--- src/rtl/melody_pkg.sv ---
// Shared types for the melody sequencer: FSM states, song memory entry layout
// and counter sizing helper.
package melody_pkg;

    typedef enum logic [2:0] {
        IDLE,
        FETCH,
        PLAY,
        GAP,
        DONE
    } state_t;

    typedef struct packed {
        logic [7:0] note;
        logic [3:0] beats;
    } song_entry_t;

    localparam logic [3:0] END_BEATS = 4'd0;

    function automatic int cnt_w(input int n);
        return (n > 1) ? $clog2(n) : 1;
    endfunction

endpackage

--- src/rtl/melody_sequencer_tone_gen.sv ---
// Square-wave generator: toggles spkr every maxcount clocks while enabled,
// holds it low otherwise.
module tone_gen (
    input  logic        CLK,
    input  logic        RST,
    input  logic        en,
    input  logic [15:0] maxcount,
    output logic        spkr
);

    logic [15:0] tone_cnt;

    always_ff @(posedge CLK or posedge RST) begin
        if (RST) begin
            tone_cnt <= '0;
            spkr     <= 1'b0;
        end else if (!en || maxcount == 16'd0) begin
            tone_cnt <= '0;
            spkr     <= 1'b0;
        end else if (tone_cnt >= maxcount - 16'd1) begin
            tone_cnt <= '0;
            spkr     <= ~spkr;
        end else begin
            tone_cnt <= tone_cnt + 16'd1;
        end
    end

endmodule

--- src/rtl/melody_sequencer.sv ---
// Song sequencer: walks the song memory, drives note_select to the lookup
// and plays each note for its beat count followed by a silent gap.
module melody_sequencer
    import melody_pkg::*;
#(
    parameter int DEPTH          = 32,
    parameter int ADDR_W         = 5,
    parameter int TICKS_PER_BEAT = 12_500_000,
    parameter int GAP_TICKS      = 1_000_000
) (
    input  logic              CLK,
    input  logic              RST,
    input  logic              start,
    input  logic              stop,
    input  logic              loop_en,
    input  logic              wr_en,
    input  logic [ADDR_W-1:0] wr_addr,
    input  logic [11:0]       wr_data,
    input  logic [15:0]       maxcount,
    output logic [7:0]        note_select,
    output logic              spkr,
    output logic              busy,
    output logic              done
);

    localparam int TW = cnt_w(TICKS_PER_BEAT);
    localparam int GW = cnt_w(GAP_TICKS);
    localparam logic [TW-1:0] TICK_LAST = TW'(TICKS_PER_BEAT - 1);
    localparam logic [GW-1:0] GAP_LAST = GW'(GAP_TICKS - 1);
    localparam logic [ADDR_W-1:0] LAST_ADDR = ADDR_W'(DEPTH - 1);

    song_entry_t mem [DEPTH];
    song_entry_t entry;

    state_t            state, state_nx;
    logic [ADDR_W-1:0] addr, addr_nx;
    logic [7:0]        note_nx;
    logic              busy_nx, done_nx;
    logic [3:0]        beat_cnt, beat_nx;
    logic [TW-1:0]     tick_cnt, tick_nx;
    logic [GW-1:0]     gap_cnt, gap_nx;
    logic              advance;
    logic              tone_en;

    always_ff @(posedge CLK) begin
        if (wr_en) mem[wr_addr] <= wr_data;
    end

    assign entry = mem[addr];

    always_comb begin
        state_nx = state;
        addr_nx  = addr;
        note_nx  = note_select;
        busy_nx  = busy;
        done_nx  = 1'b0;
        beat_nx  = beat_cnt;
        tick_nx  = tick_cnt;
        gap_nx   = gap_cnt;
        advance  = 1'b0;
        unique case (state)
            IDLE: begin
                if (start && !stop) begin
                    state_nx = FETCH;
                    addr_nx  = '0;
                    busy_nx  = 1'b1;
                end
            end
            FETCH: begin
                if (entry.beats == END_BEATS) begin
                    if (loop_en && addr != '0) begin
                        addr_nx = '0;
                    end else begin
                        state_nx = DONE;
                        done_nx  = 1'b1;
                        busy_nx  = 1'b0;
                    end
                end else begin
                    state_nx = PLAY;
                    note_nx  = entry.note;
                    beat_nx  = entry.beats;
                    tick_nx  = '0;
                end
            end
            PLAY: begin
                if (tick_cnt == TICK_LAST) begin
                    tick_nx = '0;
                    if (beat_cnt == 4'd1) begin
                        note_nx = '0;
                        gap_nx  = '0;
                        if (GAP_TICKS == 0) advance = 1'b1;
                        else state_nx = GAP;
                    end else begin
                        beat_nx = beat_cnt - 4'd1;
                    end
                end else begin
                    tick_nx = tick_cnt + 1'b1;
                end
            end
            GAP: begin
                if (gap_cnt == GAP_LAST) advance = 1'b1;
                else gap_nx = gap_cnt + 1'b1;
            end
            DONE: state_nx = IDLE;
            default: state_nx = IDLE;
        endcase
        // running off the last entry counts as hitting an end marker
        if (advance) begin
            if (addr == LAST_ADDR) begin
                addr_nx = '0;
                if (loop_en) begin
                    state_nx = FETCH;
                end else begin
                    state_nx = DONE;
                    done_nx  = 1'b1;
                    busy_nx  = 1'b0;
                end
            end else begin
                addr_nx  = addr + 1'b1;
                state_nx = FETCH;
            end
        end
        if (stop && state inside {FETCH, PLAY, GAP}) begin
            state_nx = IDLE;
            note_nx  = '0;
            busy_nx  = 1'b0;
            done_nx  = 1'b0;
        end
    end

    always_ff @(posedge CLK or posedge RST) begin
        if (RST) begin
            state       <= IDLE;
            addr        <= '0;
            note_select <= '0;
            busy        <= 1'b0;
            done        <= 1'b0;
            beat_cnt    <= '0;
            tick_cnt    <= '0;
            gap_cnt     <= '0;
        end else begin
            state       <= state_nx;
            addr        <= addr_nx;
            note_select <= note_nx;
            busy        <= busy_nx;
            done        <= done_nx;
            beat_cnt    <= beat_nx;
            tick_cnt    <= tick_nx;
            gap_cnt     <= gap_nx;
        end
    end

    // tone runs only while staying in PLAY so spkr drops with note_select
    assign tone_en = (state == PLAY) && (state_nx == PLAY);

    tone_gen u_tone (
        .CLK      (CLK),
        .RST      (RST),
        .en       (tone_en),
        .maxcount (maxcount),
        .spkr     (spkr)
    );

endmodule

--- config.mk ---
export PLATFORM = asap7
export DESIGN_NAME = melody_sequencer
export DESIGN_NICKNAME = d
export VERILOG_FILES = /design/src/rtl/melody_pkg.sv /design/src/rtl/melody_sequencer_tone_gen.sv /design/src/rtl/melody_sequencer.sv
export SDC_FILE = /design/constraint.sdc
export NUM_CORES = 1
export LEC_CHECK = 0
export CELL_PAD_IN_SITES_DETAIL_PLACEMENT = 0
export CELL_PAD_IN_SITES_GLOBAL_PLACEMENT = 1
export CORE_MARGIN = 1
export CORE_UTILIZATION = 30
export CORNER = WC
export DETAILED_ROUTE_END_ITERATION = 8
export DONT_BUFFER_PORTS = 1
export PLACE_DENSITY_LB_ADDON = 0.1
export SLEW_MARGIN = 20
export SYNTH_ARGS = -nofsm -noshare
export SYNTH_HDL_FRONTEND = slang
export SYNTH_HIERARCHICAL = 1
export SYNTH_MINIMUM_KEEP_SIZE = 0
export SYNTH_SLANG_ARGS = --single-unit
--- constraint.sdc ---
# times in ps, capacitances in fF
create_clock -name CLK -period 740 [get_ports CLK]
set_clock_uncertainty 15 [all_clocks]
set_input_delay 148 -clock CLK [delete_from_list [all_inputs] [get_ports CLK]]
set_output_delay 148 -clock CLK [all_outputs]
set_load 2 [all_outputs]
--- asap7_excerpts/config.mk ---
# Some lines of asap7/config.mk
# A value set with ?= is a default, which the design's own settings replace.
export DONT_USE_CELLS          = *x1p*_ASAP7* *xp*_ASAP7*
export DONT_USE_CELLS          += SDF* ICG*
export IO_PLACER_H             ?= M4
export IO_PLACER_V             ?= M5
export PLACE_DENSITY ?= 0.60
export MIN_ROUTING_LAYER       ?= M2
export MIN_CLK_ROUTING_LAYER   ?= M4
export MAX_ROUTING_LAYER       ?= M7
--- asap7_excerpts/tech.lef ---
# Some lines of asap7/lef/asap7_tech_1x_201209.lef
LAYER M1
  TYPE ROUTING ;
  DIRECTION VERTICAL ;
  PITCH 0.036 ;
  WIDTH 0.018 ;
END M1
LAYER M2
  TYPE ROUTING ;
  DIRECTION HORIZONTAL ;
  WIDTH 0.018 ;
  PITCH 0.045 0.036 ;
END M2
LAYER M3
  TYPE ROUTING ;
  DIRECTION VERTICAL ;
  PITCH 0.036 ;
  WIDTH 0.018 ;
END M3
LAYER M4
  TYPE ROUTING ;
  DIRECTION HORIZONTAL ;
  PITCH 0.048 ;
  WIDTH 0.024 ;
END M4
LAYER M5
  TYPE ROUTING ;
  DIRECTION VERTICAL ;
  PITCH 0.048 ;
  WIDTH 0.024 ;
END M5
LAYER M6
  TYPE ROUTING ;
  DIRECTION HORIZONTAL ;
  PITCH 0.064 ;
  WIDTH 0.032 ;
END M6
LAYER M7
  TYPE ROUTING ;
  DIRECTION VERTICAL ;
  PITCH 0.064 ;
  WIDTH 0.032 ;
  TYPE ROUTING ;
  DIRECTION VERTICAL ;
END M7
# Some lines of asap7/lef/asap7sc7p5t_28_R_1x_220121a.lef
SITE asap7sc7p5t
  CLASS CORE ;
  SIZE 0.054 BY 0.270 ;
END asap7sc7p5t
--- asap7_excerpts/setRC.tcl ---
# Some lines of asap7/setRC.tcl
# kohm/um and fF/um, for estimates until the routed wires are extracted.
set_layer_rc -layer M2 -resistance 4.62311E-02 -capacitance 1.84542E-01
set_layer_rc -layer M3 -resistance 3.63251E-02 -capacitance 1.53955E-01
set_layer_rc -layer M4 -resistance 2.03083E-02 -capacitance 1.89434E-01
set_layer_rc -layer M5 -resistance 1.93005E-02 -capacitance 1.71593E-01
set_layer_rc -layer M6 -resistance 1.18619E-02 -capacitance 1.76146E-01
set_layer_rc -layer M7 -resistance 1.25311E-02 -capacitance 1.47030E-01
set_wire_rc -signal -resistance 3.23151E-02 -capacitance 1.73323E-01
set_wire_rc -clock -resistance 5.13971E-02 -capacitance 1.44549E-01
--- asap7_excerpts/cells.lib ---
/* Parts of the Liberty data used for synthesis and timing (excerpt, values as in the source).
   Cells: for some kinds of gate, the type with the most instances after synthesis (run 1). It also
   covers part of the worst setup path after layout (run 1). Delay tables are given for some arcs of
   that path, cut to the rows and columns near its slews and loads. Of an arc's conditions, only
   those that set its delay on the path are kept. Units and nominal conditions, the same in each
   file, are given once. Other cells, attributes and tables are omitted. */
/* asap7/lib/NLDM/asap7sc7p5t_AO_RVT_SS_nldm_211120.lib.gz */
library (asap7sc7p5t_AO_RVT_SS_nldm_211120) {
  delay_model : table_lookup;
  capacitive_load_unit (1,ff);
  leakage_power_unit : "1pW";
  time_unit : "1ps";
  voltage_unit : "1V";
  nom_temperature : 100;
  nom_voltage : 0.63;
  operating_conditions (PVT_0P63V_100C) {
    process : 1;
    temperature : 100;
    voltage : 0.63;
  }
  cell (AO21x1_ASAP7_75t_R) {
    area : 0.08748;
    leakage_power () {
      value : 1595.57;
    }
    pin (Y) {
      direction : output;
      function : "(A1 * A2) + (B)";
    }
    pin (A1) {
      direction : input;
      capacitance : 0.514506;
      rise_capacitance : 0.514506;
      fall_capacitance : 0.50706;
    }
    pin (A2) {
      direction : input;
      capacitance : 0.528252;
      rise_capacitance : 0.528014;
      fall_capacitance : 0.528252;
    }
    pin (B) {
      direction : input;
      capacitance : 0.529141;
      rise_capacitance : 0.525341;
      fall_capacitance : 0.529141;
    }
  }
}
/* asap7/lib/NLDM/asap7sc7p5t_OA_RVT_SS_nldm_211120.lib.gz */
library (asap7sc7p5t_OA_RVT_SS_nldm_211120) {
  lu_table_template (delay_template_7x7_x1) {
    variable_1 : input_net_transition;
    variable_2 : total_output_net_capacitance;
  }
  cell (OA21x2_ASAP7_75t_R) {
    area : 0.10206;
    leakage_power () {
      value : 2495.68;
    }
    pin (Y) {
      direction : output;
      function : "(A1 * B) + (A2 * B)";
    }
    pin (A1) {
      direction : input;
      capacitance : 0.513005;
      rise_capacitance : 0.508331;
      fall_capacitance : 0.513005;
    }
    pin (A2) {
      direction : input;
      capacitance : 0.542924;
      rise_capacitance : 0.542924;
      fall_capacitance : 0.542145;
    }
    pin (B) {
      direction : input;
      capacitance : 0.531608;
      rise_capacitance : 0.531608;
      fall_capacitance : 0.525547;
    }
  }
  cell (OA31x2_ASAP7_75t_R) {
    area : 0.2187;
    pin (Y) {
      direction : output;
      function : "(A1 * B1) + (A2 * B1) + (A3 * B1)";
      timing () {
        related_pin : "A1";
        timing_sense : positive_unate;
        timing_type : combinational;
        cell_rise (delay_template_7x7_x1) {
          index_1 ("40, 80");
          index_2 ("5.76, 11.52");
          values ( \
            "68.0816, 87.4607", \
            "80.8085, 100.151" \
          );
        }
      }
    }
    pin (A1) {
      direction : input;
      capacitance : 0.82115;
      rise_capacitance : 0.811199;
      fall_capacitance : 0.82115;
    }
    pin (A2) {
      direction : input;
      capacitance : 0.825409;
      rise_capacitance : 0.817764;
      fall_capacitance : 0.825409;
    }
    pin (A3) {
      direction : input;
      capacitance : 1.00409;
      rise_capacitance : 1.00409;
      fall_capacitance : 1.00095;
    }
    pin (B1) {
      direction : input;
      capacitance : 0.466158;
      rise_capacitance : 0.466158;
      fall_capacitance : 0.460457;
    }
  }
}
/* asap7/lib/NLDM/asap7sc7p5t_SEQ_RVT_SS_nldm_220123.lib */
library (asap7sc7p5t_SEQ_RVT_SS_nldm_220123) {
  lu_table_template (delay_template_7x7) {
    variable_1 : input_net_transition;
    variable_2 : total_output_net_capacitance;
  }
  cell (DFFASRHQNx1_ASAP7_75t_R) {
    area : 0.37908;
    pin (QN) {
      direction : output;
      function : "IQN";
      timing () {
        related_pin : "CLK";
        timing_sense : non_unate;
        timing_type : rising_edge;
        cell_fall (delay_template_7x7) {
          index_1 ("10, 20, 40");
          index_2 ("2.88, 5.76");
          values ( \
            "105.75, 126.286", \
            "109.433, 129.978", \
            "116.347, 136.878" \
          );
        }
      }
    }
    pin (CLK) {
      direction : input;
      capacitance : 0.433982;
      rise_capacitance : 0.433982;
      fall_capacitance : 0.433396;
    }
    pin (D) {
      direction : input;
      capacitance : 0.527811;
      rise_capacitance : 0.527811;
      fall_capacitance : 0.521693;
    }
    pin (RESETN) {
      direction : input;
      capacitance : 0.704025;
      rise_capacitance : 0.704025;
      fall_capacitance : 0.701066;
    }
    pin (SETN) {
      direction : input;
      capacitance : 1.02641;
      rise_capacitance : 1.02641;
      fall_capacitance : 1.0259;
    }
    ff (IQN,IQNN) {
      clear : "!SETN";
      clocked_on : "CLK";
      next_state : "!D";
      preset : "!RESETN";
    }
  }
  cell (DFFHQNx1_ASAP7_75t_R) {
    area : 0.2916;
    leakage_power () {
      value : 3148.24;
    }
    pin (QN) {
      direction : output;
      function : "IQN";
    }
    pin (CLK) {
      direction : input;
      capacitance : 0.446638;
      rise_capacitance : 0.446567;
      fall_capacitance : 0.446638;
    }
    pin (D) {
      direction : input;
      capacitance : 0.524726;
      rise_capacitance : 0.524726;
      fall_capacitance : 0.518657;
    }
    ff (IQN,IQNN) {
      clocked_on : "CLK";
      next_state : "!D";
    }
  }
}
/* asap7/lib/NLDM/asap7sc7p5t_SIMPLE_RVT_SS_nldm_211120.lib.gz */
library (asap7sc7p5t_SIMPLE_RVT_SS_nldm_211120) {
  lu_table_template (delay_template_7x7_x1) {
    variable_1 : input_net_transition;
    variable_2 : total_output_net_capacitance;
  }
  cell (AND3x1_ASAP7_75t_R) {
    area : 0.08748;
    pin (Y) {
      direction : output;
      function : "(A * B * C)";
      timing () {
        related_pin : "C";
        timing_sense : positive_unate;
        timing_type : combinational;
        cell_rise (delay_template_7x7_x1) {
          index_1 ("10, 20");
          index_2 ("0.72, 1.44");
          values ( \
            "35.3801, 41.2775", \
            "37.4584, 43.3285" \
          );
        }
      }
    }
    pin (A) {
      direction : input;
      capacitance : 0.548668;
      rise_capacitance : 0.547046;
      fall_capacitance : 0.548668;
    }
    pin (B) {
      direction : input;
      capacitance : 0.511133;
      rise_capacitance : 0.511133;
      fall_capacitance : 0.501984;
    }
    pin (C) {
      direction : input;
      capacitance : 0.510343;
      rise_capacitance : 0.510343;
      fall_capacitance : 0.499426;
    }
  }
  cell (NAND2x1_ASAP7_75t_R) {
    area : 0.08748;
    leakage_power () {
      value : 1019.9;
    }
    pin (Y) {
      direction : output;
      function : "(!A) + (!B)";
    }
    pin (A) {
      direction : input;
      capacitance : 0.924899;
      rise_capacitance : 0.924899;
      fall_capacitance : 0.89242;
    }
    pin (B) {
      direction : input;
      capacitance : 0.924444;
      rise_capacitance : 0.924352;
      fall_capacitance : 0.924444;
    }
  }
  cell (OR3x2_ASAP7_75t_R) {
    area : 0.10206;
    pin (Y) {
      direction : output;
      function : "(A) + (B) + (C)";
      timing () {
        related_pin : "A";
        timing_sense : positive_unate;
        timing_type : combinational;
        cell_rise (delay_template_7x7_x1) {
          index_1 ("20, 40, 80");
          index_2 ("2.88, 5.76, 11.52");
          values ( \
            "32.49, 42.0591, 60.6913", \
            "39.0598, 48.6059, 67.2614", \
            "48.1096, 57.8241, 76.5615" \
          );
        }
      }
    }
    pin (A) {
      direction : input;
      capacitance : 0.54974;
      rise_capacitance : 0.54974;
      fall_capacitance : 0.548778;
    }
    pin (B) {
      direction : input;
      capacitance : 0.50876;
      rise_capacitance : 0.501622;
      fall_capacitance : 0.50876;
    }
    pin (C) {
      direction : input;
      capacitance : 0.538296;
      rise_capacitance : 0.529822;
      fall_capacitance : 0.538296;
    }
  }
  cell (XOR2x2_ASAP7_75t_R) {
    area : 0.16038;
    pin (Y) {
      direction : output;
      function : "(A * !B) + (!A * B)";
      timing () {
        related_pin : "A";
        timing_sense : negative_unate;
        timing_type : combinational;
        when : "B";
        cell_rise (delay_template_7x7_x1) {
          index_1 ("40, 80");
          index_2 ("1.44, 2.88");
          values ( \
            "58.6494, 64.6361", \
            "67.591, 73.5733" \
          );
        }
      }
    }
    pin (A) {
      direction : input;
      capacitance : 0.847255;
      rise_capacitance : 0.783507;
      fall_capacitance : 0.847255;
    }
    pin (B) {
      direction : input;
      capacitance : 0.901156;
      rise_capacitance : 0.901156;
      fall_capacitance : 0.893152;
    }
  }
}
# After elaboration in Yosys (flattened, before gate mapping)
# Memories as Yosys holds them, arrays and structs flattened.
# Index checks and enable logic that the tools add are counted.
dict set report totals {
  ram_bits 384
  inputBits 39
  word_cells 115
  ff_bits 83
  out_inout_bits 11
  memories 1
}
# name words width read_ports rd_clocked_by_memory_dff wr line
set memory_table {}
lappend memory_table {mem 32 12 1 0 1 melody_sequencer.sv:32} ;# song_entry_t mem [DEPTH];
dict set report op_classes {
  bitwise_logic 1
  n_reduce_logical 22
  addsub 6
  magnitude_cmp 1
  n_mux 55
  eq_ne 19
}
# operator count
set ops {}
lappend ops {{$mux 20} 3}
lappend ops {{$mux 24} 2}
lappend ops {{$pmux 24 s2} 1}
lappend ops {{$pmux 20 s2} 1}
lappend ops {{$mux 16} 2}
lappend ops {{$mux 8} 4}
lappend ops {{$mux 3} 9}
lappend ops {{$mux 5} 5}
lappend ops {{$add 24x1->24 const B} 1}
lappend ops {{$eq 24x24->1 const B} 1}
lappend ops {{$add 20x1->20 const B} 1}
lappend ops {{$eq 20x20->1 const B} 1}
lappend ops {{$mux 1} 20}
lappend ops {{$add 16x1->16 const B} 1}
lappend ops {{$ge 16x16->1} 1}
lappend ops {{$logic_not 16->1} 1}
lappend ops {{$pmux 8 s2} 1}
lappend ops {{$reduce_and 4->1} 4}
lappend ops {{$sub 16x1->16 const B} 1}
lappend ops {{$mux 4} 3}
lappend ops {{$pmux 3 s4} 1}
lappend ops {{$ne 2x2->1 const B} 5}
lappend ops {{$pmux 5 s2} 1}
lappend ops {{$eq 3x2->1 const B} 3}
lappend ops {{19 further kinds} 31}

# Depth between registers and ports, before layout
# Gate-level depths: netlist (run 1).
dict set report depth {
  word_depth 12
  mapped_depth 13
  mapped_depth_nobuf 11
}

# Modules after synthesis
# The synthesis (run 1) kept the hierarchy.
# mod cells_per_inst n_inst area_each_um2
set by_module_without_submodules {}
lappend by_module_without_submodules {melody_sequencer 2319 1 313.732}
lappend by_module_without_submodules {tone_gen 203 1 25.938}

# Worst setup path before layout (run 1)
# No wires, ideal clock.
dict set report synth_path {
  kind {input to register}
  startpoint {in maxcount[2]}
  endpoint {reg u_tone.tone_cnt[10]}
  path_buffers 2
  slack_ps -35.4
  cell_stages 12
  arrival_time_ps 726.1
  setup_ps 34.3
  cell_sequence {OR4x1 OR5x1 BUFx6f OR4x1 XOR2x2 AOI21x1 OA22x2 OA211x2 OA21x2 OA31x2 BUFx6f AND3x4}
}
dict set report synth_via {
  elab_chain_len 4
}
# item line
set synth_rtl {}
lappend synth_rtl {{start, declared} melody_sequencer.sv:19} ;# input logic [15:0] maxcount,
lappend synth_rtl {{$sub 16x1->16} melody_sequencer_tone_gen.sv:20} ;# end else if (tone_cnt >= maxcount - 16'd1) begin
lappend synth_rtl {{$ge 16x16->1} melody_sequencer_tone_gen.sv:20}
lappend synth_rtl {{$mux 16} melody_sequencer_tone_gen.sv:20}
lappend synth_rtl {{$mux 16 (*)} melody_sequencer_tone_gen.sv:17} ;# end else if (!en || maxcount == 16'd0) begin
lappend synth_rtl {{end signal, assigned} melody_sequencer_tone_gen.sv:24} ;# tone_cnt <= tone_cnt + 16'd1;
lappend synth_rtl {{end, declared} melody_sequencer_tone_gen.sv:11} ;# logic [15:0] tone_cnt;
# Mark *: on every way between the ends. The rest lies on a longest branch, timed or not.
# A chain may end at the register's enable or synchronous reset.

# Worst setup path in the final report (run 1)
dict set report layout_path {
  startpoint {reg u_tone.tone_cnt[2]}
  endpoint {reg u_tone.tone_cnt[2]}
}
dict set report layout_via {
  elab_chain_len 3
}
# item line
set layout_rtl {}
lappend layout_rtl {{$add 16x1->16 or $ge 16x16->1 (tied branches)} {melody_sequencer_tone_gen.sv:24, melody_sequencer_tone_gen.sv:20}}
lappend layout_rtl {{$mux 16 (*)} melody_sequencer_tone_gen.sv:20}
lappend layout_rtl {{$mux 16 (*)} melody_sequencer_tone_gen.sv:17}
# Marked as above.

# Cells and area after synthesis (run 1), for the excerpt's cell types
# lib_cell count area_um2
set synth_cells_by_type {}
lappend synth_cells_by_type {DFFHQNx1 384 111.974}
lappend synth_cells_by_type {AO21x1 339 29.656}
lappend synth_cells_by_type {NAND2x1 286 25.019}
lappend synth_cells_by_type {OA21x2 221 22.555}
lappend synth_cells_by_type {DFFASRHQNx1 82 31.085}
lappend synth_cells_by_type {AND3x1 67 5.861}
lappend synth_cells_by_type {OA31x2 17 3.718}
lappend synth_cells_by_type {XOR2x2 10 1.604}
lappend synth_cells_by_type {OR3x2 3 0.306}
lappend synth_cells_by_type {{other types (49)} 1113 107.892}
lappend synth_cells_by_type {{all cells} 2522 339.670}

# Slew, load and delay along the final worst setup path (run 1)
# With extracted wires. A load is pins plus wire; the timer also models wire resistance, so a delay can differ from the table's value at that load.
dict set report layout_launch {
  kind {register to register}
  launch_clk_at_ps 149.4
}
# lib_cell pins edge_in_out wire_delay_in_ps input_transition_ps fanout load_fF arc_delay_ps t_out_ps
set layout_path_arcs {}
lappend layout_path_arcs {DFFASRHQNx1 {CLK -> QN} {rise -> fall} 0.0 23.2 3 3.45 114.4 263.8}
lappend layout_path_arcs {XOR2x2 {A -> Y} {fall -> rise} 0.6 66.9 2 1.24 63.8 328.1}
lappend layout_path_arcs {AND3x1 {C -> Y} {rise -> rise} 0.1 19.2 1 0.78 37.7 366.0}
lappend layout_path_arcs {OR3x2 {A -> Y} {rise -> rise} 0.1 20.6 6 3.99 36.1 402.1}
lappend layout_path_arcs {BUFx2 {A -> Y} {rise -> rise} 0.5 34.7 2 1.34 34.5 437.2}
lappend layout_path_arcs {AO21x1 {A2 -> Y} {rise -> rise} 0.1 16.4 1 0.57 26.9 464.2}
lappend layout_path_arcs {OA22x2 {B2 -> Y} {rise -> rise} 0.0 15.2 1 0.66 31.1 495.3}
lappend layout_path_arcs {AND4x2 {D -> Y} {rise -> rise} 0.1 13.8 7 5.55 72.2 567.5}
lappend layout_path_arcs {OR4x1 {B -> Y} {rise -> rise} 1.1 56.8 1 0.66 34.4 603.1}
lappend layout_path_arcs {AND5x1 {D -> Y} {rise -> rise} 0.1 15.8 2 2.51 72.0 675.1}
lappend layout_path_arcs {OA31x2 {A1 -> Y} {rise -> rise} 0.2 50.6 5 6.89 74.7 750.0}
lappend layout_path_arcs {BUFx6f {A -> Y} {rise -> rise} 0.9 60.3 7 4.82 39.8 790.7}
lappend layout_path_arcs {AND3x1 {A -> Y} {rise -> rise} 0.5 19.5 1 0.74 36.4 827.6}
dict set report layout_capture {
  arrival_time_ps 827.6
  t_required_ps 848.6
  slack_ps 21.0
}

==> results.md, run 1 <==
- CP Class: reg -> reg
- Io pins: 50
- # H-tree levels: 1
- Final Hold Viols: 0
- YS warnings: 33
- Setup-failing EPs final: 0
- Final Slew Violations: 0
- Max Fclk: about 1.4 GHz
- Power Density: approximately 4700 nW/um^2
- Most frequent cells in the layout: 384 x DFFHQNx1, 339 x AO21x1, 285 x NAND2x1
- Sw frac: 0.2635
- Critical path destination: u_tone/tone_cnt[2]$_DFF_PP0_
- Detailed Route WL: between 9000 and 10000 um
- Cells after Synth: 2522
- Seq/Total Area, Yosys: 0.4212
- Max cap viols: 0
- Largest family of logic cells by synthesized area: compound AO/OA/AOI/OAI gates
- Element type at the critical path end: register
- DR vias/cell: 8.107
- All-layer global routing usage: 0.08617
- Core Box Area: 1125 sq um
- CTS max path bufs: 3
- Placed cells: about 2800
- Commonest non-fill, non-tap cell in the layout: DFFHQNx1
- Initial drt markers: around 430
- Die Y: 35.65 um
- R2R cell count: 12
- Share of cells above drive strength 1: 0.3035
- Clk root buf: BUFx8
- Flops & latches, synth: about 470
- Area Overhead vs Synth: 6.919%
- FP Rows: ~120
- Slew at the pin closest to its max-slew limit: ~230 ps
- ANT nets after route: 0
- Fraction of the mapped netlist area in adder cells: 0.001159
- DR pass1 iterations: 4
- Maximum vdd drop: 1646 uV
- Netlist Area Pre-Place: 339.7 sq um
- Starting Density: 0.3021
- Complex-gate fraction of the synthesized area: 0.2689
- Syn avg cell area: roughly 0.13 sq um
- Most used cell, CP: AND3x1
- TritonCTS clock tree: done
- Port bufs: 0
- Static Leak: roughly 4.2 uW
- CTS clk-pin slew, worst paths: approximately 23 ps
- Worst skew pair latency: about 150 ps
- Clk pwr share: 0.312
- Final Instance Count excl. Fillers: approximately 2900
- Crit share post-route: 0.9717
- Util after Layout: 0.3230
- CTS buffer count: 31
- Fillers: 5138
- Hold WC Path Type: in -> reg
- Die W: ~36 um
- CP startpoint: u_tone/tone_cnt[2]$_DFF_PP0_
- Sw Pwr: between 400 and 500 uW
- Largest net degree at the start of global routing: 42
- Primary FF master, synth: DFFHQNx1
- Xor/xnor share of the synthesized area: 0.01331
- Antenna fix cells: 0
- Area occupied by registers: approximately 140 sq um
- First-pass GRT wire length: roughly 13000 um
- Sequential Power Share: 0.481
- Min Tclk post-route: 719.0 ps
- Comb power frac: 0.207
- Clk sinks: roughly 470
- Reg2reg start: u_tone/tone_cnt[2]$_DFF_PP0_
- Multi-input logic area: 175.0 sq um
- R2R Setup Slk: 21 ps
- GRT overflow: 0
- Post-detail-place hpwl: approximately 5800 um
- Worst R2R End: u_tone/tone_cnt[2]$_DFF_PP0_
- Vias: approximately 24000
- Peak fanout along the critical path: 7
- Nets: roughly 2600
- Outcome: completed
- Critical Path RT: about 850 ps
- DRC violations left: 0
- Number of library cell types mapped by synthesis: 58
- CP max stage delay: approximately 110 ps
- Vias in the first global route: 20350
- Critical Path AT: about 830 ps
- Slowest-stage cell, CP: DFFASRHQNx1
- Startpoint types: register
- Routed len/inst: between 3 and 4 um
- DIE AREA: 1271 sq um
- Crit path cell chain: XOR2x2 -> AND3x1 -> OR3x2 -> BUFx2 -> AO21x1 -> OA22x2 -> AND4x2 -> OR4x1 -> AND5x1 -> OA31x2 -> BUFx6f -> AND3x1
- Slew headroom: 0.2820
- Ys async rst share: 0.1760
- Internal power: between 1000 and 1500 uW
- Simple-gate share of the synthesized area: 0.2310
- Placer Congestion: 0.5490
## logic make-up after synthesis
family	Yosys count
AOI/OAI and AO/OA	834
other	2
buffers and inverters	324
DFF	466
adders and majority gates	3
and+or+nand+nor	865
xor gates and xnor gates	28
## cell usage after synthesis (9+ instances only)
library cell	n	area [sq um]
XOR2x2	10	1.604
AOI21x1	9	1.050
BUFx2	183	13.34
BUFx3	18	1.575
DFFASRHQNx1	82	31.08
AND4x1	18	1.837
OAI22x1	11	1.604
XNOR2x2	16	2.566
OR3x1	66	5.774
OAI21x1	20	2.333
OA21x2	221	22.56
BUFx6f	10	1.458
OR2x2	56	4.899
DFFHQNx1	384	112.0
OA211x2	91	10.61
AO31x2	9	2.100
NAND2x1	286	25.02
OA31x2	17	3.718
INVx1	104	4.549
NOR2x1	212	18.55
OR4x1	26	2.654
AO221x1	64	9.331
AND2x2	95	8.311
AND3x1	67	5.861
AO21x1	339	29.66
## flip-flops by register name, indices dropped and copies added, names as in the netlist
signal	flops
addr	5
tick_cnt	24
gap_cnt	20
state	2
busy	1
done	1
note_select	8
u_tone/tone_cnt	16
beat_cnt	4
mem	384
u_tone/spkr	1
## worst min-delay path by stage
stage	start	end	slack, ps	cells past startpoint
finish	wr_data[6]	mem[9][6]$_DFFE_PP_	13	2
global route	wr_data[6]	mem[9][6]$_DFFE_PP_	2	2
CTS	wr_data[9]	mem[9][9]$_DFFE_PP_	0.3	2
detailed placement	gap_cnt[14]$_DFFE_PP0P_	gap_cnt[14]$_DFFE_PP0P_	75	1
global placement	gap_cnt[14]$_DFFE_PP0P_	gap_cnt[14]$_DFFE_PP0P_	76	1
floorplan	gap_cnt[14]$_DFFE_PP0P_	gap_cnt[14]$_DFFE_PP0P_	69	1
## power by group through the flow
stage | Sequential (uW) | Clock, uW | Combinational [uW]
3_5_place_dp | 837 | 0 | 336
3_3_place_gp | 837 | 0 | 334
5_1_grt | 828 | 560 | 374
6_report | 821 | 533 | 354
4_1_cts | 821 | 542 | 354
2_1_floorplan | 828 | 0 | 315
## final cells by class
type,instances,area share
sequential,466,0.3939
inverter,108,0.01349
tap,311,0.02497
tie,82,0.009876
clock inverter,11,0.003934
multi-input combinational,1731,0.4820
timing repair buffer,152,0.03573
clock buffer,46,0.03613
## critical path, delay by kind of cell, from the launching register on
| family | cells | cell delay, ps |
|---|---|---|
| and+or+nand+nor | 6 | 289 |
| AOI/OAI and AO/OA | 3 | 133 |
| DFF | 1 | 114 |
| buffers and inverters | 2 | 74 |
| xor gates and xnor gates | 1 | 64 |
## repair_timing
action / CTS / global route
setup buffers: 2 / 3
endpoints found under the hold margin: 305 / 10
gates cloned: 0 / 1
resized for setup: 0 / 5
pin swaps: 1 / 3
hold buffers: 40 / 3
setup endpoints to repair: 1 / 35
## per-layer routing
metal	track usage	up-vias	share of wire	wire length [um]
M7	0	-	0	0
M6	0	0	0	0
M5	0.01411	0	0.020	189
M4	0.01501	95	0.053	500
M3	0.1793	859	0.49	4620
M2	0.2084	13880	0.43	4078
M1	-	8735	-	-
## stage by stage
step	setup TNS, ps	setup WS, ps	hold WS, ps	area, sq um	total power, uW
2_1_floorplan	-183.5	-21.49	69.36	343.2	1144
3_3_place_gp	-695.7	-53.37	75.96	343.7	1171
3_5_place_dp	-792.6	-52.41	75.25	343.9	1173
4_1_cts	0	4.708	0.2977	361.7	1718
5_1_grt	-0.7920	-0.7920	2.362	363.2	1762
6_report	0	20.95	13.47	363.2	1708
No activity file was read; power rests on OpenSTA's default activity.
==> run 2, diff against run 1 <==
CTS_BUF_LIST = BUFx2_ASAP7_75t_R   (was not set)
GPL_ROUTABILITY_DRIVEN = 0   (was not set)
==> results.md, run 2 (same netlist as run 1, synthesis figures left out) <==
- TritonCTS clock tree: done (unchanged)
- Port bufs: 0 (unchanged)
- Placement Setup Slack: -52.41 ps (unchanged)
- Detailed Route WL: 8957 um (was 9388 um)
- FP Rows: 124 (unchanged)
- Static Leak: 4.088 uW (was 4.188 uW)
- Slew headroom: 0.2330 (was 0.2820)
- GRT overflow: 0 (unchanged)
- Vias in the first global route: 21100 (was 20350)
- Crit path buf inv count: 0 (was 2)
- Min Tclk post-route: 735.0 ps (was 719.0 ps)
- R2R Setup Slk: 5 ps (was 21 ps)
- Io pins: 50 (unchanged)
- Element type at the critical path end: register (unchanged)
- Largest Register: mem (unchanged)
- Vias: 23730 (was 23570)
- DRC violations left: 0 (unchanged)
- Power Density: 4267 nW/um^2 (was 4702 nW/um^2)
- Final Slew Violations: 0 (unchanged)
- M3 GRT Util: 0.1651 (was 0.1793)
- Maximum vdd drop: 937.6 uV (was 1646 uV)
- Core Box Area: 1125 sq um (unchanged)
- Area Overhead vs Synth: 6.864% (was 6.919%)
- Slew at the pin closest to its max-slew limit: 245.4 ps (was 229.8 ps)
- Die Y: 35.65 um (unchanged)
- CP startpoint: u_tone/tone_cnt[1]$_DFF_PP0_ (was u_tone/tone_cnt[2]$_DFF_PP0_)
- CTS clk-pin slew, worst paths: 38 ps (was 23 ps)
- Grt peak-use layer: M2 (unchanged)
- Die W: 35.65 um (unchanged)
- CTS max path bufs: 3 (unchanged)
- Most used cell, CP: OA211x2 (was AND3x1)
- Share of cells above drive strength 1: 0.3349 (was 0.3035)
- Setup slack after layout: 5.042 ps (was 20.95 ps)
- R2R cell count: 11 (was 12)
- CP Class: reg -> reg (unchanged)
- Clk root buf: BUFx2 (was BUFx8)
- CTS buffer count: 93 (was 31)
- Post-detail-place hpwl: 5774 um (unchanged)
- Worst skew pair latency: 190 ps (was 155 ps)
- Largest register FFs: 384 (unchanged)
- Max Fclk: 1.361 GHz (was 1.391 GHz)
- Critical Path AT: 872 ps (was 828 ps)
- Grt M4 use: 0.02079 (was 0.01501)
- Clk sinks: 466 (unchanged)
- Critical path destination: u_tone/spkr$_DFFE_PP0P_ (was u_tone/tone_cnt[2]$_DFF_PP0_)
- Worst R2R End: u_tone/spkr$_DFFE_PP0P_ (was u_tone/tone_cnt[2]$_DFF_PP0_)
- DR vias/cell: 7.822 (was 8.107)
- Reg2reg start: u_tone/tone_cnt[1]$_DFF_PP0_ (was u_tone/tone_cnt[2]$_DFF_PP0_)
- Nets: 2696 (was 2611)
- DIE AREA: 1271 sq um (unchanged)
- Critical Path RT: 877 ps (was 849 ps)
- Worst hold slack: 37.78 ps (was 13.47 ps)
- Antenna fix cells: 0 (unchanged)
- Cell family with most CP delay: compound AO/OA/AOI/OAI gates (was simple AND/OR/NAND/NOR gates)
- Outcome: completed (unchanged)
- Crit path cell chain: OA211x2 -> AO21x1 -> OR3x2 -> OR3x1 -> OA211x2 -> AO32x2 -> OR4x1 -> AND5x2 -> OA31x2 -> NOR2x1 -> AO21x2 (was XOR2x2 -> AND3x1 -> OR3x2 -> BUFx2 -> AO21x1 -> OA22x2 -> AND4x2 -> OR4x1 -> AND5x1 -> OA31x2 -> BUFx6f -> AND3x1)
- Setup TNS: 0 ps (unchanged)
- Util after Layout: 0.3228 (was 0.3230)
- Routed len/inst: 2.952 um (was 3.229 um)
- Largest net degree at the start of global routing: 41 (was 42)
- Hold WC Path Type: in -> reg (unchanged)
- Most frequent cells in the layout: 384 x DFFHQNx1, 339 x AO21x1, 285 x NAND2x1 (unchanged)
- Starting Density: 0.3021 (unchanged)
- CP max stage delay: 106 ps (was 114 ps)
- Biggest regs: mem x384, tick_cnt x24, gap_cnt x20 (unchanged)
- Final Hold Viols: 0 (unchanged)
- WHS Path Cells: 3 (was 2)
- Max cap viols: 0 (unchanged)
- Commonest non-fill, non-tap cell in the layout: DFFHQNx1 (unchanged)
- RSZ-0062 raised after global routing: true
- Initial drt markers: 474 (was 433)
- ANT nets after route: 0 (unchanged)
- DR pass1 iterations: 4 (unchanged)
- Peak fanout along the critical path: 7 (unchanged)
- WP depth: 11 (was 12)
- Slowest-stage cell, CP: DFFASRHQNx1 (unchanged)
- # H-tree levels: 3 (was 1)
- Startpoint types: register (unchanged)
- M2 Usage GRT: 0.1999 (was 0.2084)
- Fillers: 5291 (was 5138)
- Crit share post-route: 0.9932 (was 0.9717)
- All-layer global routing usage: 0.08273 (was 0.08617)
- First-pass GRT wire length: 12920 um (was 13310 um)
- Setup-failing EPs final: 0 (unchanged)
==> run 2: how the worst min path moves through the flow <==
stage	start	endpoint	slack, ps
2_1_floorplan	gap_cnt[14]$_DFFE_PP0P_	gap_cnt[14]$_DFFE_PP0P_	69
3_3_place_gp	gap_cnt[14]$_DFFE_PP0P_	gap_cnt[14]$_DFFE_PP0P_	76
3_5_place_dp	gap_cnt[14]$_DFFE_PP0P_	gap_cnt[14]$_DFFE_PP0P_	75
4_1_cts	wr_addr[4]	mem[23][9]$_DFFE_PP_	0.7
6_report	wr_data[4]	mem[11][4]$_DFFE_PP_	38
5_1_grt	wr_data[6]	mem[10][6]$_DFFE_PP_	0.6
==> run 2: report_power, final <==
part	switching (uW)	internal [uW]	total, uW
sequential	79.7	736	817
combinational	140	214	357
clock	226	149	375
==> run 2: worst reg2reg max path: cells and delay by family, from the launching register on <==
kind,cells,stage delay (ps)
AOI/OAI and AO/OA,6,314
DFF,1,106
and+or+nand+nor,5,270
==> run 2: cell type report <==
class	count	area [sq um]	area share
multi-input cells	1731	175.2	0.4827
well taps	311	9.069	0.02498
flip-flops and latches	466	143.1	0.3941
inverters	108	4.884	0.01346
tie cells	82	3.587	0.009881
clock buffers	137	9.987	0.02751
repair buffers	175	15.80	0.04354
clock inverters	24	1.385	0.003816
==> run 2: timing repair <==
| item | in CTS | in global routing |
|---|---|---|
| endpoints found under the setup margin | 2 | 42 |
| hold endpoints to repair | 455 | 111 |
| cloned | 1 | 0 |
| hold buffers | 39 | 19 |
| setup buffers | 2 | 5 |
| pin swaps | 4 | 7 |
==> run 2: per-stage QoR <==
| stage | total power [uW] | area (sq um) | cells |
|---|---|---|---|
| final | 1549 | 363.0 | 3034 |
| after global routing | 1614 | 363.0 | 3034 |
| after CTS | 1559 | 359.2 | 3000 |
| after detailed placement | 1173 | 343.9 | 2797 |
| after global placement | 1171 | 343.7 | 2795 |
| after floorplan | 1144 | 343.2 | 2602 |
==> run 2: metal layers <==
layer / up-vias / routed length (um)
M7: - / 0
M6: 0 / 0
M5: 0 / 219
M3: 898 / 4255
M2: 13720 / 3967
M1: 8946 / -
M4: 168 / 515
==> run 3, diff against run 2 <==
SETUP_SLACK_MARGIN = 15.0   (was not set)
==> results.md, run 3 (same netlist as run 1, synthesis figures left out) <==
- Core Box Area: 1125 sq um (unchanged)
- Static Leak: 4.097 uW (was 4.088 uW)
- Clk root buf: BUFx2 (unchanged)
- Util after Layout: 0.3222 (was 0.3228)
- Slew headroom: 0.2935 (was 0.2330)
- Io pins: 50 (unchanged)
- Maximum vdd drop: 828.7 uV (was 937.6 uV)
- Placed standard-cell area: 343.9 sq um (about the same)
- Initial drt markers: 440 (was 474)
- Power Density: 4242 nW/um^2 (was 4267 nW/um^2)
- Critical Path RT: 875 ps (was 877 ps)
- Vias: 23290 (was 23730)
- CP max stage delay: 119 ps (was 106 ps)
- Most frequent cells in the layout: 384 x DFFHQNx1, 339 x AO21x1, 285 x NAND2x1 (unchanged)
- Clk sinks: 466 (unchanged)
- Max Fclk: 1.406 GHz (was 1.361 GHz)
- # H-tree levels: 3 (unchanged)
- Share of cells above drive strength 1: 0.3317 (was 0.3349)
- DRC violations left: 0 (unchanged)
- Cell family with most CP delay: simple AND/OR/NAND/NOR gates (was compound AO/OA/AOI/OAI gates)
- FP Rows: 124 (unchanged)
- Slowest-stage cell, CP: DFFASRHQNx1 (unchanged)
- DIE AREA: 1271 sq um (unchanged)
- Routed len/inst: 2.900 um (was 2.952 um)
- Crit path buf inv count: 3 (was 0)
- Element type at the critical path end: register (unchanged)
- Crit share post-route: 0.9611 (was 0.9932)
- Final Slew Violations: 0 (unchanged)
- DR vias/cell: 7.725 (was 7.822)
- Vias in the first global route: 20590 (was 21100)
- Final Hold Viols: 0 (unchanged)
- ANT nets after route: 0 (unchanged)
- Port bufs: 0 (unchanged)
- Hold WC Path Type: in -> reg (unchanged)
- DR pass1 iterations: 4 (unchanged)
- All-layer global routing usage: 0.08108 (was 0.08273)
- Biggest regs: mem x384, tick_cnt x24, gap_cnt x20 (unchanged)
- TritonCTS clock tree: done (unchanged)
- Critical Path AT: 846 ps (was 872 ps)
- Die W: 35.65 um (unchanged)
- Largest net degree at the start of global routing: 73 (was 41)
- Detailed Route WL: 8744 um (was 8957 um)
- Worst skew pair latency: 189 ps (was 190 ps)
- CTS clk-pin slew, worst paths: 35 ps (was 38 ps)
- Area occupied by registers: 143.1 sq um (unchanged)
- Total power: 1537 uW (was 1549 uW)
- Peak fanout along the critical path: 17 (was 7)
- GRT overflow: 0 (unchanged)
- Max cap viols: 0 (unchanged)
- Setup-failing EPs final: 0 (unchanged)
- Wl on M2: 3833 um (was 3967 um)
- CTS buffer count: 93 (unchanged)
- Fillers: 5238 (was 5291)
- CP Class: reg -> reg (unchanged)
- Largest register FFs: 384 (unchanged)
- M3 wire len: 4171 um (was 4255 um)
- Antenna fix cells: 0 (unchanged)
- Startpoint types: register (unchanged)
- Largest Register: mem (unchanged)
- Nets: 2691 (was 2696)
- Crit path cell chain: INVx4 -> AND2x2 -> BUFx3 -> AO22x1 -> OAI22x1 -> AO222x2 -> OR4x2 -> OR3x1 -> AOI21x1 -> BUFx2 (was OA211x2 -> AO21x1 -> OR3x2 -> OR3x1 -> OA211x2 -> AO32x2 -> OR4x1 -> AND5x2 -> OA31x2 -> NOR2x1 -> AO21x2)
- Die Y: 35.65 um (unchanged)
- Multi-input logic area: 174.9 sq um (was 175.2 sq um)
- DR WL M4: 525 um (was 515 um)
- Post-detail-place hpwl: 5690 um (was 5774 um)
- Final instance area: 362.3 sq um (was 363.0 sq um)
- First-pass GRT wire length: 12660 um (was 12920 um)
- Slew at the pin closest to its max-slew limit: 226.1 ps (was 245.4 ps)
- RSZ-0062 raised after global routing: true (unchanged)
- CTS max path bufs: 3 (unchanged)
- Area Overhead vs Synth: 6.675% (was 6.864%)
- Commonest non-fill, non-tap cell in the layout: DFFHQNx1 (unchanged)
- Min Tclk post-route: 711.2 ps (was 735.0 ps)
- Outcome: completed (unchanged)
- Starting Density: 0.3021 (unchanged)
==> run 3: cell types whose count changed in the layout (fill, tap and decap cells not counted), sizes merged <==
| cell | change |
|---|---|
| BUF | -4 |
| OA31 | -1 |
| INV | -14 |
==> run 3: metrics by stage <==
| stage | TNS, ps | setup WS, ps | hold slack, ps | instances |
|---|---|---|---|---|
| finish | 0 | 28.76 | 33.28 | 3015 |
| global route | 0 | 11.09 | 0.6867 | 3015 |
| CTS | 0 | 16.42 | 10.23 | 2978 |
| detailed placement | -744.7 | -49.01 | 76.08 | 2797 |
| global placement | -681.8 | -49.33 | 75.69 | 2795 |
| floorplan | -170.1 | -20.15 | 69.36 | 2602 |
==> run 3: worst register-to-register path, stage by stage (launching register included) <==
cell and delay [ps]:
DFFASRHQNx1 119, INVx4 19, AND2x2 83, BUFx3 72, AO22x1 54, OAI22x1 26
AO222x2 78, OR4x2 97, OR3x1 63, AOI21x1 20, BUFx2 28
==> run 3: layout make-up <==
class | count | area share
multi-input cells | 1730 | 0.4828
tie cells | 82 | 0.009899
repair buffers | 171 | 0.04462
well taps | 311 | 0.02503
clock inverters | 10 | 0.001730
clock buffers | 137 | 0.02756
inverters | 108 | 0.01356
flip-flops and latches | 466 | 0.3948
==> run 3: what timing repair did <==
item | in CTS | in global routing
endpoints found under the setup margin | 10 | 18
hold buffers | 32 | 18
pin swaps | 0 | 8
setup buffers | 2 | 3
endpoints found under the hold margin | 442 | 47
==> run 3: power breakdown <==
group / switching [uW] / leakage [uW] / internal [uW] / total, uW
clock: 219 / 0.137 / 145 / 364
combinational: 139 / 2.56 / 214 / 355
sequential: 79.8 / 1.40 / 737 / 818
==> run 3: final timing paths <==
path	cells past startpoint	slack, ps	endpoint	start
max	10	29	done$_DFF_PP0_	addr[0]$_DFFE_PP0P_
min	3	33	mem[5][6]$_DFFE_PP_	wr_addr[2]
max reg2reg	10	29	done$_DFF_PP0_	addr[0]$_DFFE_PP0P_
min reg2reg	1	75	gap_cnt[14]$_DFFE_PP0P_	gap_cnt[14]$_DFFE_PP0P_
max in group asynchronous	8	521	u_tone/tone_cnt[7]$_DFF_PP0_	RST
min in group asynchronous	6	62	u_tone/tone_cnt[14]$_DFF_PP0_	RST
==> run 3: metal layers <==
layer  global-route usage  share of wire
M3                 0.1613           0.48
M4                0.02069          0.060
M2                 0.1971           0.44
M5                0.01540          0.024
M7                      0              0
M6                      0        0.00069
